### config.mk
export PLATFORM = ihp-sg13g2
export DESIGN_NAME = calc_port_sequencer_flat
export DESIGN_NICKNAME = d
export VERILOG_FILES = /design/src/rtl/calc_pkg.sv /design/src/rtl/calc_port_sequencer_if.sv /design/src/rtl/calc_port_sequencer.sv /design/src/flat_wrapper.sv
export SDC_FILE = /design/constraint.sdc
export NUM_CORES = 1
export LEC_CHECK = 0
export ABC_AREA = 1
export BUFFER_PORTS_ARGS = -buffer_cell sg13g2_buf_2
export CAP_MARGIN = 0
export CORE_AREA = 20 20 151 186
export CTS_CLUSTER_DIAMETER = 200
export DETAILED_ROUTE_END_ITERATION = 10
export DIE_AREA = 0 0 171 206
export GPL_TIMING_DRIVEN = 0
export PLACE_DENSITY = 0.81
export SLEW_MARGIN = 10
export SYNTH_ARGS = -nofsm -noshare
export SYNTH_HDL_FRONTEND = slang
export SYNTH_SLANG_ARGS = --single-unit
### constraint.sdc
create_clock -name c_clk -period 4.2 [get_ports c_clk]
set_clock_uncertainty 0.2 [all_clocks]
set_input_delay 0.21 -clock c_clk [delete_from_list [all_inputs] [get_ports c_clk]]
set_output_delay 0.21 -clock c_clk [all_outputs]
set_load 0.01 [all_outputs]
### src/rtl/calc_pkg.sv
// Shared calculator types: command/response codes and the transaction and
// result records exchanged by the per-port sequencers.
package calc_pkg;

  localparam int unsigned CmdWidth  = 4;
  localparam int unsigned DataWidth = 32;
  localparam int unsigned CntWidth  = 8;

  typedef enum logic [CmdWidth-1:0] {
    CmdNop = 4'd0,
    CmdAdd = 4'd1,
    CmdSub = 4'd2,
    CmdShl = 4'd5,
    CmdShr = 4'd6
  } calc_cmd_e;

  typedef enum logic [1:0] {
    RespNone    = 2'd0,
    RespOk      = 2'd1,
    RespOvfUnf  = 2'd2,
    RespInvalid = 2'd3
  } calc_resp_e;

  typedef struct packed {
    logic [CmdWidth-1:0]  cmd;
    logic [DataWidth-1:0] param1;
    logic [DataWidth-1:0] param2;
  } calc_txn_t;

  typedef struct packed {
    logic [1:0]           resp;
    logic [DataWidth-1:0] data;
    logic                 timeout;
    logic [CntWidth-1:0]  cycles;
  } calc_rsp_t;

endpackage

### src/rtl/calc_port_sequencer_if.sv
// Transaction, calculator-port and result signals of one port sequencer.
interface calc_port_sequencer_if;
  import calc_pkg::*;

  logic                 txn_valid;
  logic                 txn_ready;
  logic [CmdWidth-1:0]  txn_cmd;
  logic [DataWidth-1:0] txn_param1;
  logic [DataWidth-1:0] txn_param2;
  logic [CmdWidth-1:0]  req_cmd_in;
  logic [DataWidth-1:0] req_data_in;
  logic [1:0]           out_resp;
  logic [DataWidth-1:0] out_data;
  logic                 rsp_valid;
  logic                 rsp_ready;
  logic [1:0]           rsp_resp;
  logic [DataWidth-1:0] rsp_data;
  logic                 rsp_timeout;
  logic [CntWidth-1:0]  rsp_cycles;
  logic                 rsp_stray;

  // The sequencer side.
  modport master (
    input  txn_valid, txn_cmd, txn_param1, txn_param2, out_resp, out_data, rsp_ready,
    output txn_ready, req_cmd_in, req_data_in, rsp_valid, rsp_resp, rsp_data,
           rsp_timeout, rsp_cycles, rsp_stray
  );

  // The transaction source / calculator / result consumer side.
  modport slave (
    output txn_valid, txn_cmd, txn_param1, txn_param2, out_resp, out_data, rsp_ready,
    input  txn_ready, req_cmd_in, req_data_in, rsp_valid, rsp_resp, rsp_data,
           rsp_timeout, rsp_cycles, rsp_stray
  );
endinterface

### src/rtl/calc_port_sequencer.sv
// Drives one calc1_top request port with a two-cycle command/operand sequence and
// returns the first response (or a timeout) as a single result record.
module calc_port_sequencer
  import calc_pkg::*;
#(
  parameter int unsigned TIMEOUT_CYCLES = 10
) (
  input logic                   c_clk,
  input logic                   reset,
  calc_port_sequencer_if.master port
);

  typedef enum logic [2:0] {StIdle, StCmd, StOp2, StWait, StDone} state_e;

  localparam logic [CntWidth-1:0] Timeout = CntWidth'(TIMEOUT_CYCLES);

  state_e              state_q, state_d;
  calc_txn_t           txn_q, txn_d;
  calc_rsp_t           rsp_q, rsp_d;
  logic [CntWidth-1:0] cnt_q, cnt_d, cnt_inc;
  logic                stray_q, stray_d;

  always_ff @(posedge c_clk) begin
    if (reset) begin
      state_q <= StIdle;
      txn_q   <= '0;
      rsp_q   <= '0;
      cnt_q   <= '0;
      stray_q <= 1'b0;
    end else begin
      state_q <= state_d;
      txn_q   <= txn_d;
      rsp_q   <= rsp_d;
      cnt_q   <= cnt_d;
      stray_q <= stray_d;
    end
  end

  always_comb begin
    state_d = state_q;
    txn_d   = txn_q;
    rsp_d   = rsp_q;
    cnt_d   = cnt_q;
    cnt_inc = cnt_q + 8'd1;
    // Any response outside the window belongs to no transaction of ours.
    stray_d = stray_q | ((state_q != StWait) && (port.out_resp != 2'd0));

    unique case (state_q)
      StIdle: begin
        if (port.txn_valid) begin
          txn_d   = '{cmd: port.txn_cmd, param1: port.txn_param1, param2: port.txn_param2};
          state_d = StCmd;
        end
      end
      StCmd: state_d = StOp2;
      StOp2: begin
        cnt_d   = '0;
        state_d = StWait;
      end
      StWait: begin
        cnt_d = cnt_inc;
        if (port.out_resp != 2'd0) begin
          rsp_d   = '{resp: port.out_resp, data: port.out_data, timeout: 1'b0, cycles: cnt_inc};
          state_d = StDone;
        end else if (cnt_inc >= Timeout) begin
          rsp_d   = '{resp: 2'd0, data: '0, timeout: (txn_q.cmd != '0), cycles: Timeout};
          state_d = StDone;
        end
      end
      StDone: begin
        if (port.rsp_ready) state_d = StIdle;
      end
      default: state_d = StIdle;
    endcase
  end

  // Port drive is decoded from registered state only, so it changes on clock edges.
  always_comb begin
    port.req_cmd_in  = '0;
    port.req_data_in = '0;
    if (state_q == StCmd) begin
      port.req_cmd_in  = txn_q.cmd;
      port.req_data_in = txn_q.param1;
    end else if (state_q == StOp2) begin
      port.req_data_in = txn_q.param2;
    end
  end

  assign port.txn_ready   = (state_q == StIdle);
  assign port.rsp_valid   = (state_q == StDone);
  assign port.rsp_resp    = rsp_q.resp;
  assign port.rsp_data    = rsp_q.data;
  assign port.rsp_timeout = rsp_q.timeout;
  assign port.rsp_cycles  = rsp_q.cycles;
  assign port.rsp_stray   = stray_q;

endmodule

### src/flat_wrapper.sv
// flat-port wrapper written by rule: the top's interface ports become plain ports
module calc_port_sequencer_flat import calc_pkg::*;
#(
  parameter int unsigned TIMEOUT_CYCLES = 10
)
  (c_clk, reset, port_txn_valid, port_txn_cmd, port_txn_param1, port_txn_param2, port_out_resp, port_out_data, port_rsp_ready, port_txn_ready, port_req_cmd_in, port_req_data_in, port_rsp_valid, port_rsp_resp, port_rsp_data, port_rsp_timeout, port_rsp_cycles, port_rsp_stray);
  calc_port_sequencer_if port_i ();
  input logic c_clk;
  input logic reset;
  input wire logic [$bits(port_i.txn_valid)-1:0] port_txn_valid;
  input wire logic [$bits(port_i.txn_cmd)-1:0] port_txn_cmd;
  input wire logic [$bits(port_i.txn_param1)-1:0] port_txn_param1;
  input wire logic [$bits(port_i.txn_param2)-1:0] port_txn_param2;
  input wire logic [$bits(port_i.out_resp)-1:0] port_out_resp;
  input wire logic [$bits(port_i.out_data)-1:0] port_out_data;
  input wire logic [$bits(port_i.rsp_ready)-1:0] port_rsp_ready;
  output wire logic [$bits(port_i.txn_ready)-1:0] port_txn_ready;
  output wire logic [$bits(port_i.req_cmd_in)-1:0] port_req_cmd_in;
  output wire logic [$bits(port_i.req_data_in)-1:0] port_req_data_in;
  output wire logic [$bits(port_i.rsp_valid)-1:0] port_rsp_valid;
  output wire logic [$bits(port_i.rsp_resp)-1:0] port_rsp_resp;
  output wire logic [$bits(port_i.rsp_data)-1:0] port_rsp_data;
  output wire logic [$bits(port_i.rsp_timeout)-1:0] port_rsp_timeout;
  output wire logic [$bits(port_i.rsp_cycles)-1:0] port_rsp_cycles;
  output wire logic [$bits(port_i.rsp_stray)-1:0] port_rsp_stray;
  assign port_i.txn_valid = port_txn_valid;
  assign port_i.txn_cmd = port_txn_cmd;
  assign port_i.txn_param1 = port_txn_param1;
  assign port_i.txn_param2 = port_txn_param2;
  assign port_i.out_resp = port_out_resp;
  assign port_i.out_data = port_out_data;
  assign port_i.rsp_ready = port_rsp_ready;
  assign port_txn_ready = port_i.txn_ready;
  assign port_req_cmd_in = port_i.req_cmd_in;
  assign port_req_data_in = port_i.req_data_in;
  assign port_rsp_valid = port_i.rsp_valid;
  assign port_rsp_resp = port_i.rsp_resp;
  assign port_rsp_data = port_i.rsp_data;
  assign port_rsp_timeout = port_i.rsp_timeout;
  assign port_rsp_cycles = port_i.rsp_cycles;
  assign port_rsp_stray = port_i.rsp_stray;
  calc_port_sequencer #(.TIMEOUT_CYCLES(TIMEOUT_CYCLES)) u_core (.c_clk(c_clk), .reset(reset), .port(port_i));
endmodule
==> results by group, run 1 <==
Clock network
  – CTS buffer count: between 40 and 50
  – Clock sink total: roughly 120
  – Clock root cell: buf_8
  – Resize count post-CTS: 0
  – Max clock buf depth: 3
  – Setup bufs post-CTS: 0
  – CTS tree: built
  – Clock-pin slew of the registers on the worst-case setup and hold paths: 20 ps
  – Worst-Skew Late Latency: 360 ps
  – CTS HTree Levels: 5

STA
  – Min Tclk post-route: 2380 ps
  – Slew HR: between 80% and 90%
  – RSZ-0062 raised after global routing: false
  – Fmax: 421 MHz
  – Worst Slack Setup Final: 1820 ps
  – Max-fanout violation count: 1
  – Slew @ Worst Pin: slightly below 300 ps
  – Tcrit/Tclk final: between 50% and 60%
  – Final TNS setup: 0 ps
  – Final hold vios: 0
  – # setup viols final: 0
  – Final Max Tran Viols: 0

Logic synthesis
  – Syn_area_per_cell: between 10 and 15 um2
  – Main synth FF type: dfrbpq_1
  – Mapped Area: 11100 um2
  – Post-synthesis register bit count: 123
  – Synth Instances: 740
  – Distinct cells, synth: 23
  – Yosys warns: 1
  – Sequential element share of the synthesized area: a little over half

Worst hold path
  – Hold endpoint: u_core.txn_q[30]
  – Worst hold-check path type: register to register
  – Hold depth: 2
  – Worst Hold Launch: u_core.txn_q[30]

Power
  – Peak supply drop: around 2.5 mV
  – Power per standard cell area: about 220 nW/um2
  – P_leak: approximately 420 nW

Finish
  – Nets@finish: about 1.4k
  – Most frequent cells in the layout: buf_2, nand2_1, dfrbpq_1, tiehi, dlygate4sd3_1
  – Area growth syn-to-layout: 56.0%
  – Fraction of layout cells with a size suffix above 1: a little over a fifth
  – Ant. Diodes: 0
  – Commonest non-fill, non-tap cell in the layout: buf_2

Flow run
  – Max-Cap Viols: 0

Detailed routing
  – Drt wl/cell: 26.8 um
  – Routed WL: between 30000 and 40000 um
  – Vias/cell: around 5.5
  – Metal2 WL: 17900 um
  – Pre-antenna DRT Iters: 5
  – DR DRC count: 0
  – Metal4 wire length: 2980 um
  – Highest metal used: Metal5
  – 1st-iter DRT viols: roughly 560
  – Routed length on Metal3: approximately 13000 um
  – DR vias: about 7.0k
  – DRT antenna net count: 0

Critical path
  – Worst r2r dst: u_core.port.rsp_cycles[3]
  – Worst EP required: around 4200 ps
  – Top delay family on crit path: simple AND/OR/NAND/NOR gates
  – CP arrival: approximately 2400 ps
  – R2R Path Start: u_core.cnt_q[1]
  – CP max stage cell: buf_1
  – Critical path endpoint category: register
  – Cell Chain, Critical Path: nand3_1 -> nor3_2 -> nand3_1 -> nand2b_1 -> nand2_1 -> nand3_1 -> buf_2 -> nand2_2 -> inv_4 -> buf_16 -> buf_1 -> buf_16 -> buf_1 -> nor2_2 -> nor2_1
  – CP max stage delay: roughly 250 ps
  – Register-to-Register Path Depth: 15
  – Critical path type: register to register
  – Critical Path Fanout Max: 8
  – Buf/Inv on CP: 6
  – Reg-to-reg setup timing slack: about 1800 ps
  – Cell mode on critical path: nand3_1
  – Worst setup SP type: register

Place
  – Post-place setup slack: about 1800 ps
  – PortBufs: approximately 190
  – Routability Congestion: about 0.58
  – Detailed Place HPWL: ~22000 um

Global route
  – Initial antenna violation count: 0
  – Largest net degree at the start of global routing: 17
  – First-pass GRT wire length: roughly 50000 um
  – Vias in the first global route: 6822
  – Total Routing Usage GR: approximately 13%
  – GRT overflow: 0

Outcome
  – Status: complete, but fails checks
  – Failing checks: max-fanout violations

Die
  – Initial Util: roughly 52%
  – Die Ht: roughly 210 um
  – Core Rows: 43
  – Core box area: approximately 21000 um2
  – Die area: 35200 um2
  – I/O Pins: about 190
  – Die X: 171 um
  – Tap cells: 0
## cells by family after synthesis
group | synth area share, %
AND/OR/NAND/NOR | 20.4
other | 0.0656
AO/OA/AOI/OAI | 15.4
buffers and inverters | 9.14
XOR/XNOR | 0.525
flip-flops | 54.5
## synth_stat cells (4+ instances only)
master	instances	area, um2
nand2_1	130	943
dfrbpq_1	123	6030
o21ai_1	102	925
inv_1	88	479
a21oi_1	84	762
nor2_1	73	530
nand3_1	48	435
buf_1	42	305
nor2_2	20	218
nor2b_1	5	45.4
buf_2	4	36.3
## area by class of cell
class	count	area, um2
clock inverter	5	27.2
fill	742	3970
multi-input combinational	475	4010
buffer	52	521
tie	123	893
sequential	123	6030
inverter	89	490
clock buffer	49	1500
timing repair buffer	343	3780
## power by group
| part | switching [mW] | internal [mW] | total, mW |
|---|---|---|---|
| logic | 0.251 | 0.184 | 0.436 |
| registers | 0.0295 | 1.72 | 1.75 |
| clock network | 0.464 | 1.13 | 1.59 |
## routing by layer
layer / vias up / track usage (%)
Metal1: 3399 / -
Metal2: 3160 / 35.1
Metal3: 387 / 16.6
Metal4: 4 / 2.13
Metal5: - / 0
## state kept, by name, summed over array words and instances, names as in the netlist
register                 count
u_core.txn_q                68
u_core.port.rsp_data        32
u_core.cnt_q                 8
u_core.port.rsp_cycles       8
u_core.state_q               3
u_core.port.rsp_resp         2
u_core.port.rsp_stray        1
u_core.port.rsp_timeout      1
## worst reg2reg max path, stage delays in order, from the launching register on
cell and delay [ps]:
dfrbpq_1 210, nand3_1 170, nor3_2 170, nand3_1 110, nand2b_1 60, nand2_1 70, nand3_1 50, buf_2 120
nand2_2 150, inv_4 70, buf_16 80, buf_1 250, buf_16 150, buf_1 240, nor2_2 70, nor2_1 80
## stage by stage
| step | hold slack, ps | instances | cell area [um2] | total power [mW] | util, % |
|---|---|---|---|---|---|
| after floorplan | 66.0 | 862 | 11900 | 1.94 | - |
| after detailed placement | 79.0 | 1100 | 14000 | 2.10 | 66.0 |
| final | 85.1 | 1259 | 17300 | 3.78 | 81.3 |
| after CTS | 85.8 | 1259 | 17300 | 3.74 | 81.3 |
| after global routing | 101 | 1259 | 17300 | 3.88 | 81.3 |
| after global placement | 72.7 | 1048 | 13600 | 2.07 | 64.2 |
## repair_timing
| action | CTS | global route |
|---|---|---|
| hold endpoints to repair | 109 | 0 |
| setup endpoints to repair | 0 | 0 |
| hold buffers | 105 | 0 |
## worst max-delay path by stage
stage                    startpoint                         to  cells past startpoint
global route        u_core.cnt_q[1]  u_core.port.rsp_cycles[3]                     15
CTS                 u_core.cnt_q[1]  u_core.port.rsp_cycles[3]                     15
detailed placement  u_core.cnt_q[1]  u_core.port.rsp_cycles[3]                     15
global placement    u_core.cnt_q[1]   u_core.port.rsp_data[29]                     13
finish              u_core.cnt_q[1]  u_core.port.rsp_cycles[3]                     15
floorplan           u_core.cnt_q[1]  u_core.port.rsp_cycles[0]                     12
No activity file was read; power rests on OpenSTA's default activity.
==> run 2, diff against run 1 <==
Settings changed: ABC_AREA 1 to 0.
Clock period 4.2 ns to 2.35 ns, I/O delays scaled along.
==> results by group, run 2 <==
Outcome
  – Status: complete, but fails checks
  – Failing checks: max-fanout violations

STA
  – Final hold vios: 0
  – Tcrit/Tclk final: 94.5%
  – Max-fanout violation count: 1
  – Slew HR: just under 90%
  – # setup viols final: 0
  – Slew @ Worst Pin: between 200 and 300 ps
  – Fmax: 450 MHz
  – Final Max Tran Viols: 0
  – Min Tclk post-route: approximately 2200 ps

Logic synthesis
  – Sequential element share of the synthesized area: between 50% and 60%
  – Post-synth top area share: between 50% and 60%
  – Most frequent cell after synthesis: nand2_1
  – Largest cells by area after synthesis: dfrbpq_1, nand2_1, a21oi_1
  – Synth Instances: 667
  – Mapped Area: roughly 11000 um2
  – Top post-synthesis cells by count: nand2_1, dfrbpq_1, a21oi_1, nand2b_1
  – Main synth FF type: dfrbpq_1
  – Syn_area_per_cell: about 17 um2
  – Area leader, netlist: dfrbpq_1
  – Post-synthesis register bit count: ~120
  – Yosys warns: 1
  – Distinct cells, synth: 34

Finish
  – Filler Cells Inserted: 752
  – Sequential Area: 6030 um2
  – Nets@finish: about 1.3k
  – Commonest non-fill, non-tap cell in the layout: buf_2
  – Post-layout instance area: ~17000 um2
  – Area of the multi-input gates: 4090 um2
  – Ant. Diodes: 0
  – Most frequent cells in the layout: buf_2, nand2_1, dfrbpq_1, tiehi, dlygate4sd3_1
  – Max reg flops: 68
  – Fraction of layout cells with a size suffix above 1: 26.1%
  – Most flops, register: u_core.txn_q
  – Area growth syn-to-layout: 57.0%
  – Post-route insts no fill: 1187

Global route
  – Largest net degree at the start of global routing: 17
  – Total Routing Usage GR: about an eighth
  – Vias in the first global route: roughly 6.7k
  – Initial antenna violation count: 0
  – GRT overflow: 0
  – First-pass GRT wire length: ~50000 um

Clock network
  – Max clock buf depth: 3
  – Clock sink total: roughly 120
  – CTS HTree Levels: 5
  – CTS buffer count: slightly below 50
  – Clock root cell: buf_8
  – Clock-pin slew of the registers on the worst-case setup and hold paths: ~20 ps
  – Worst-Skew Late Latency: around 360 ps
  – CTS tree: built
  – Setup bufs post-CTS: 0

Power
  – P_int: about 5.3 mW
  – Part of the power in registers: a little under half
  – Combinational power share: under 10%
  – P_leak: between 400 and 500 nW
  – Switching share of power: 18.5%
  – Peak supply drop: between 4 and 5 mV
  – Power per standard cell area: between 300 and 400 nW/um2
  – Clock network fraction of design power: between 40% and 50%
  – Psw: 1.20 mW

Detailed routing
  – Pre-antenna DRT Iters: 5
  – Drt wl/cell: 28.6 um
  – Vias/cell: approximately 5.7
  – 1st-iter DRT viols: about 560
  – DR DRC count: 0
  – DRT antenna net count: 0
  – DR vias: around 6.8k
  – Routed WL: 33900 um

Critical path
  – Register-to-Register Path Depth: 9
  – Critical path type: register to primary output
  – Critical path endpoint category: primary output
  – Reg-to-reg setup timing slack: around 420 ps
  – Critical Path Fanout Max: 8
  – Worst setup SP type: register
  – Worst EP required: 2030 ps
  – CP arrival: roughly 1900 ps
  – Worst r2r dst: u_core.port.rsp_data[1]
  – R2R Path Start: u_core.cnt_q[0]

Flow run
  – Max-Cap Viols: 0

Place
  – Dpl cells: ~1.0k
  – Dpl cell area: roughly 14000 um2
  – PortBufs: between 150 and 200
  – Detailed Place HPWL: around 22000 um
  – Routability Congestion: ~0.57

Die
  – Die Ht: 206 um
  – Tap cells: 0
  – Die area: 35200 um2
  – Core box area: ~21000 um2
  – Initial Util: a little over half
  – I/O Pins: around 190
  – Die X: between 150 and 200 um
  – Core Rows: 43

Worst hold path
  – Hold endpoint: u_core.port.rsp_stray
  – Worst Hold Launch: u_core.port.rsp_stray
  – Worst hold-check path type: register to register
  – Hold depth: 2
==> run 2: cell types whose count changed after synthesis, sizes merged, moves of 6 or more <==
cell / change
o21ai: -95
nor2: -71
inv: -52
nand2: +45
nand3: -45
a22oi: +36
nand2b: +36
a21oi: +32
a21o: +9
and2: +8
buf: +6
==> run 2: layout make-up <==
cell class	instances	area share [%]
Inverter	37	1.17
Timing Repair Buffer	344	22.3
Tie cell	123	5.15
Buffer	58	4.12
Clock buffer	49	8.68
Clock inverter	5	0.157
Multi-Input combinational cell	448	23.6
Sequential cell	123	34.8
==> run 2: logic make-up (layout without fill, tap and decap cells) <==
group / count (synthesis) / count (layout) / share of synthesized area [%]
simple gates: 270 / 270 / 19.5
compound gates: 173 / 173 / 16.8
flops: 123 / 123 / 54.6
buf+inv: 95 / 493 / 8.29
xor+xnor: 5 / 5 / 0.658
other cells: 1 / 123 / 0.0658
==> run 2: how the worst max path moves through the flow <==
stage                            startpoint                  endpoint  slack, ps  cells past startpoint
after global placement    u_core.state_q[2]      port_req_data_in[19]        810                      8
after floorplan             u_core.cnt_q[3]  u_core.port.rsp_data[10]       1040                      8
after global routing      u_core.state_q[0]      port_req_data_in[26]       -0.1                     11
after CTS                 u_core.state_q[0]      port_req_data_in[14]          1                     11
final                     u_core.state_q[0]      port_req_data_in[26]        130                     11
after detailed placement  u_core.state_q[0]      port_req_data_in[23]        400                     11
==> run 2: per-stage QoR <==
step	worst slack (ps)	util, %	power (mW)	hold WS [ps]	setup TNS (ps)
4_1_cts	0.998	81.6	6.43	72.4	0
3_3_place_gp	805	64.1	3.45	78.0	0
6_report	129	81.6	6.49	86.8	0
3_5_place_dp	397	65.6	3.49	84.4	0
2_1_floorplan	1040	-	3.28	23.3	0
5_1_grt	-0.134	81.6	6.65	87.4	-0.134
==> run 2: routing by layer <==
metal	vias to the layer above	global-route usage, %	routed length (um)
Metal3	401	16.9	13000
Metal5	-	0	30
Metal4	5	1.38	2750
Metal2	3172	35.8	18100
Metal1	3217	-	-
==> run 2: worst max-delay path, cell delays in order (launching register included) <==
cell and delay, ps:
dfrbpq_1 210, buf_2 110, buf_1 180, inv_2 100
nor3_1 100, buf_2 110, buf_2 140, buf_2 120
buf_1 170, a22oi_1 120, inv_1 80, buf_2 100
==> run 2: timing repair <==
| action | 4_1_cts | 5_1_grt |
|---|---|---|
| endpoints found under the hold margin | 110 | 0 |
| hold buffers | 114 | 0 |
| setup endpoints to repair | 0 | 24 |
| gates resized for setup | 0 | 3 |
==> run 2: power groups by stage <==
stage               Combinational (mW)  Clock [mW]  Sequential, mW
floorplan                        0.257           0            3.02
global placement                 0.423           0            3.03
detailed placement               0.464           0            3.03
CTS                              0.587        2.83            3.01
global route                     0.667        2.96            3.02
finish                           0.620        2.85            3.01
==> run 3, diff against run 2 <==
Settings changed: CAP_MARGIN 0 to default, GPL_TIMING_DRIVEN 0 to 1.
==> results by group, run 3 (same netlist as run 2, synthesis figures left out) <==
Outcome
  – Status: complete, but fails checks
  – Failing checks: max-fanout violations

Place
  – Detailed Place HPWL: between 15000 and 20000 um
  – PortBufs: approximately 190
  – Routability Congestion: 0.576

Global route
  – Largest net degree at the start of global routing: 17
  – Vias in the first global route: between 6k and 7k
  – GRT overflow: 0
  – Initial antenna violation count: 0
  – Total Routing Usage GR: 11.2%
  – First-pass GRT wire length: 43600 um

Die
  – Initial Util: between 50% and 60%
  – Die area: 35200 um2
  – I/O Pins: roughly 190
  – Die Ht: between 200 and 250 um
  – Core box area: 21200 um2
  – Tap cells: 0
  – Core Rows: 43
  – Die X: 171 um

Finish
  – Fraction of layout cells with a size suffix above 1: 24.3%
  – Filler Cells Inserted: a little under 800
  – Nets@finish: roughly 1.3k
  – Max reg flops: 68
  – Most frequent cells in the layout: buf_2, nand2_1, dfrbpq_1, tiehi, dlygate4sd3_1
  – Commonest non-fill, non-tap cell in the layout: buf_2
  – Area growth syn-to-layout: 52.8%
  – Most flops, register: u_core.txn_q
  – Ant. Diodes: 0

STA
  – # setup viols final: 0
  – Slew @ Worst Pin: about 350 ps
  – Final hold vios: 0
  – Final Max Tran Viols: 0
  – Slew HR: a little under nine tenths
  – Tcrit/Tclk final: 91.5%
  – Max-fanout violation count: 1
  – Fmax: around 470 MHz
  – RSZ-0062 raised after global routing: false
  – Hold Slack: around 85 ps
  – Min Tclk post-route: about 2100 ps
  – Final TNS setup: 0 ps

Critical path
  – Worst setup SP type: register
  – Worst setup path startpoint: u_core.state_q[0]
  – Critical path type: register to primary output
  – R2R Path Start: u_core.state_q[2]
  – CP arrival: 1830 ps
  – Worst EP required: 2030 ps
  – Critical path endpoint category: primary output
  – Critical Path Fanout Max: 7

Power
  – Peak supply drop: about 11 mV
  – P_leak: 435 nW
  – Power per standard cell area: 379 nW/um2

Detailed routing
  – Pre-antenna DRT Iters: 4
  – Vias/cell: 5.43
  – Routed WL: between 20000 and 30000 um
  – 1st-iter DRT viols: 436
  – DRT antenna net count: 0
  – Drt wl/cell: about 25 um
  – DR DRC count: 0
  – DR vias: around 6.3k

Clock network
  – CTS HTree Levels: 5
  – Setup bufs post-CTS: 0
  – CTS buffer count: 49
  – Worst-Skew Late Latency: 360 ps
  – CTS tree: built
  – Clock-pin slew of the registers on the worst-case setup and hold paths: 20 ps
  – Clock sink total: 123
  – Max clock buf depth: 3
  – Clock root cell: buf_8

Worst hold path
  – Worst Hold Launch: u_core.port.rsp_stray
  – Worst hold-check path type: register to register

Flow run
  – Max-Cap Viols: 0
run 3: cell count changes in the layout (fill, tap and decap cells not counted), moves of 2 or more:
cell           change
buf_8              -6
buf_1              -4
buf_2             -16
dlygate4sd3_1      +2
buf_4              -3
buf_16             -3
run 3: final timing paths:
path / end / slack (ps) / cells after the start
max: port_req_data_in[0] / 200 / 8
min: u_core.port.rsp_stray / 80 / 2
max reg2reg: u_core.txn_q[17] / 390 / 8
min reg2reg: u_core.port.rsp_stray / 80 / 2
run 3: critical path, cell delays in order (launching register included):
cell and delay [ps]:
dfrbpq_1 240, buf_1 170, inv_1 130, nor3_1 310, buf_2 210, buf_2 160
a22oi_1 120, inv_1 50, buf_2 90
run 3: what timing repair did:
item                      CTS  global route
gates resized for setup     0             0
hold buffers              116             0
hold endpoints to repair  117             0
run 3: where the power goes:
group	total (mW)	switching (mW)	internal, mW
clock network	2.82	0.803	2.02
logic	0.550	0.280	0.271
registers	3.02	0.0411	2.97
run 3: cell type report:
type / count / area, um2 / share of cell area [%]
clock buffers: 49 / 1500 / 8.92
clock inverters: 5 / 27.2 / 0.161
inverters: 37 / 201 / 1.19
multi-input cells: 448 / 4090 / 24.2
flip-flops and latches: 123 / 6030 / 35.7
tie cells: 123 / 893 / 5.29
repair buffers: 372 / 4120 / 24.4
run 3: routing by layer:
metal	routed length (um)	part of all wire [%]	global-route usage (%)
Metal3	11500	40	15.1
Metal5	0	0	0
Metal2	15800	54	30.8
Metal4	1730	6.0	0.529
run 3: per-stage QoR:
step	instance area, um2	power [mW]	worst slack (ps)	util (%)	instances
finish	16900	6.39	200	79.5	1157
global route	16900	6.57	25.3	79.5	1157
CTS	16900	6.38	176	79.5	1157
detailed placement	13400	3.44	589	63.3	987
global placement	13400	3.43	633	63.3	987
floorplan	11900	3.28	1040	-	789
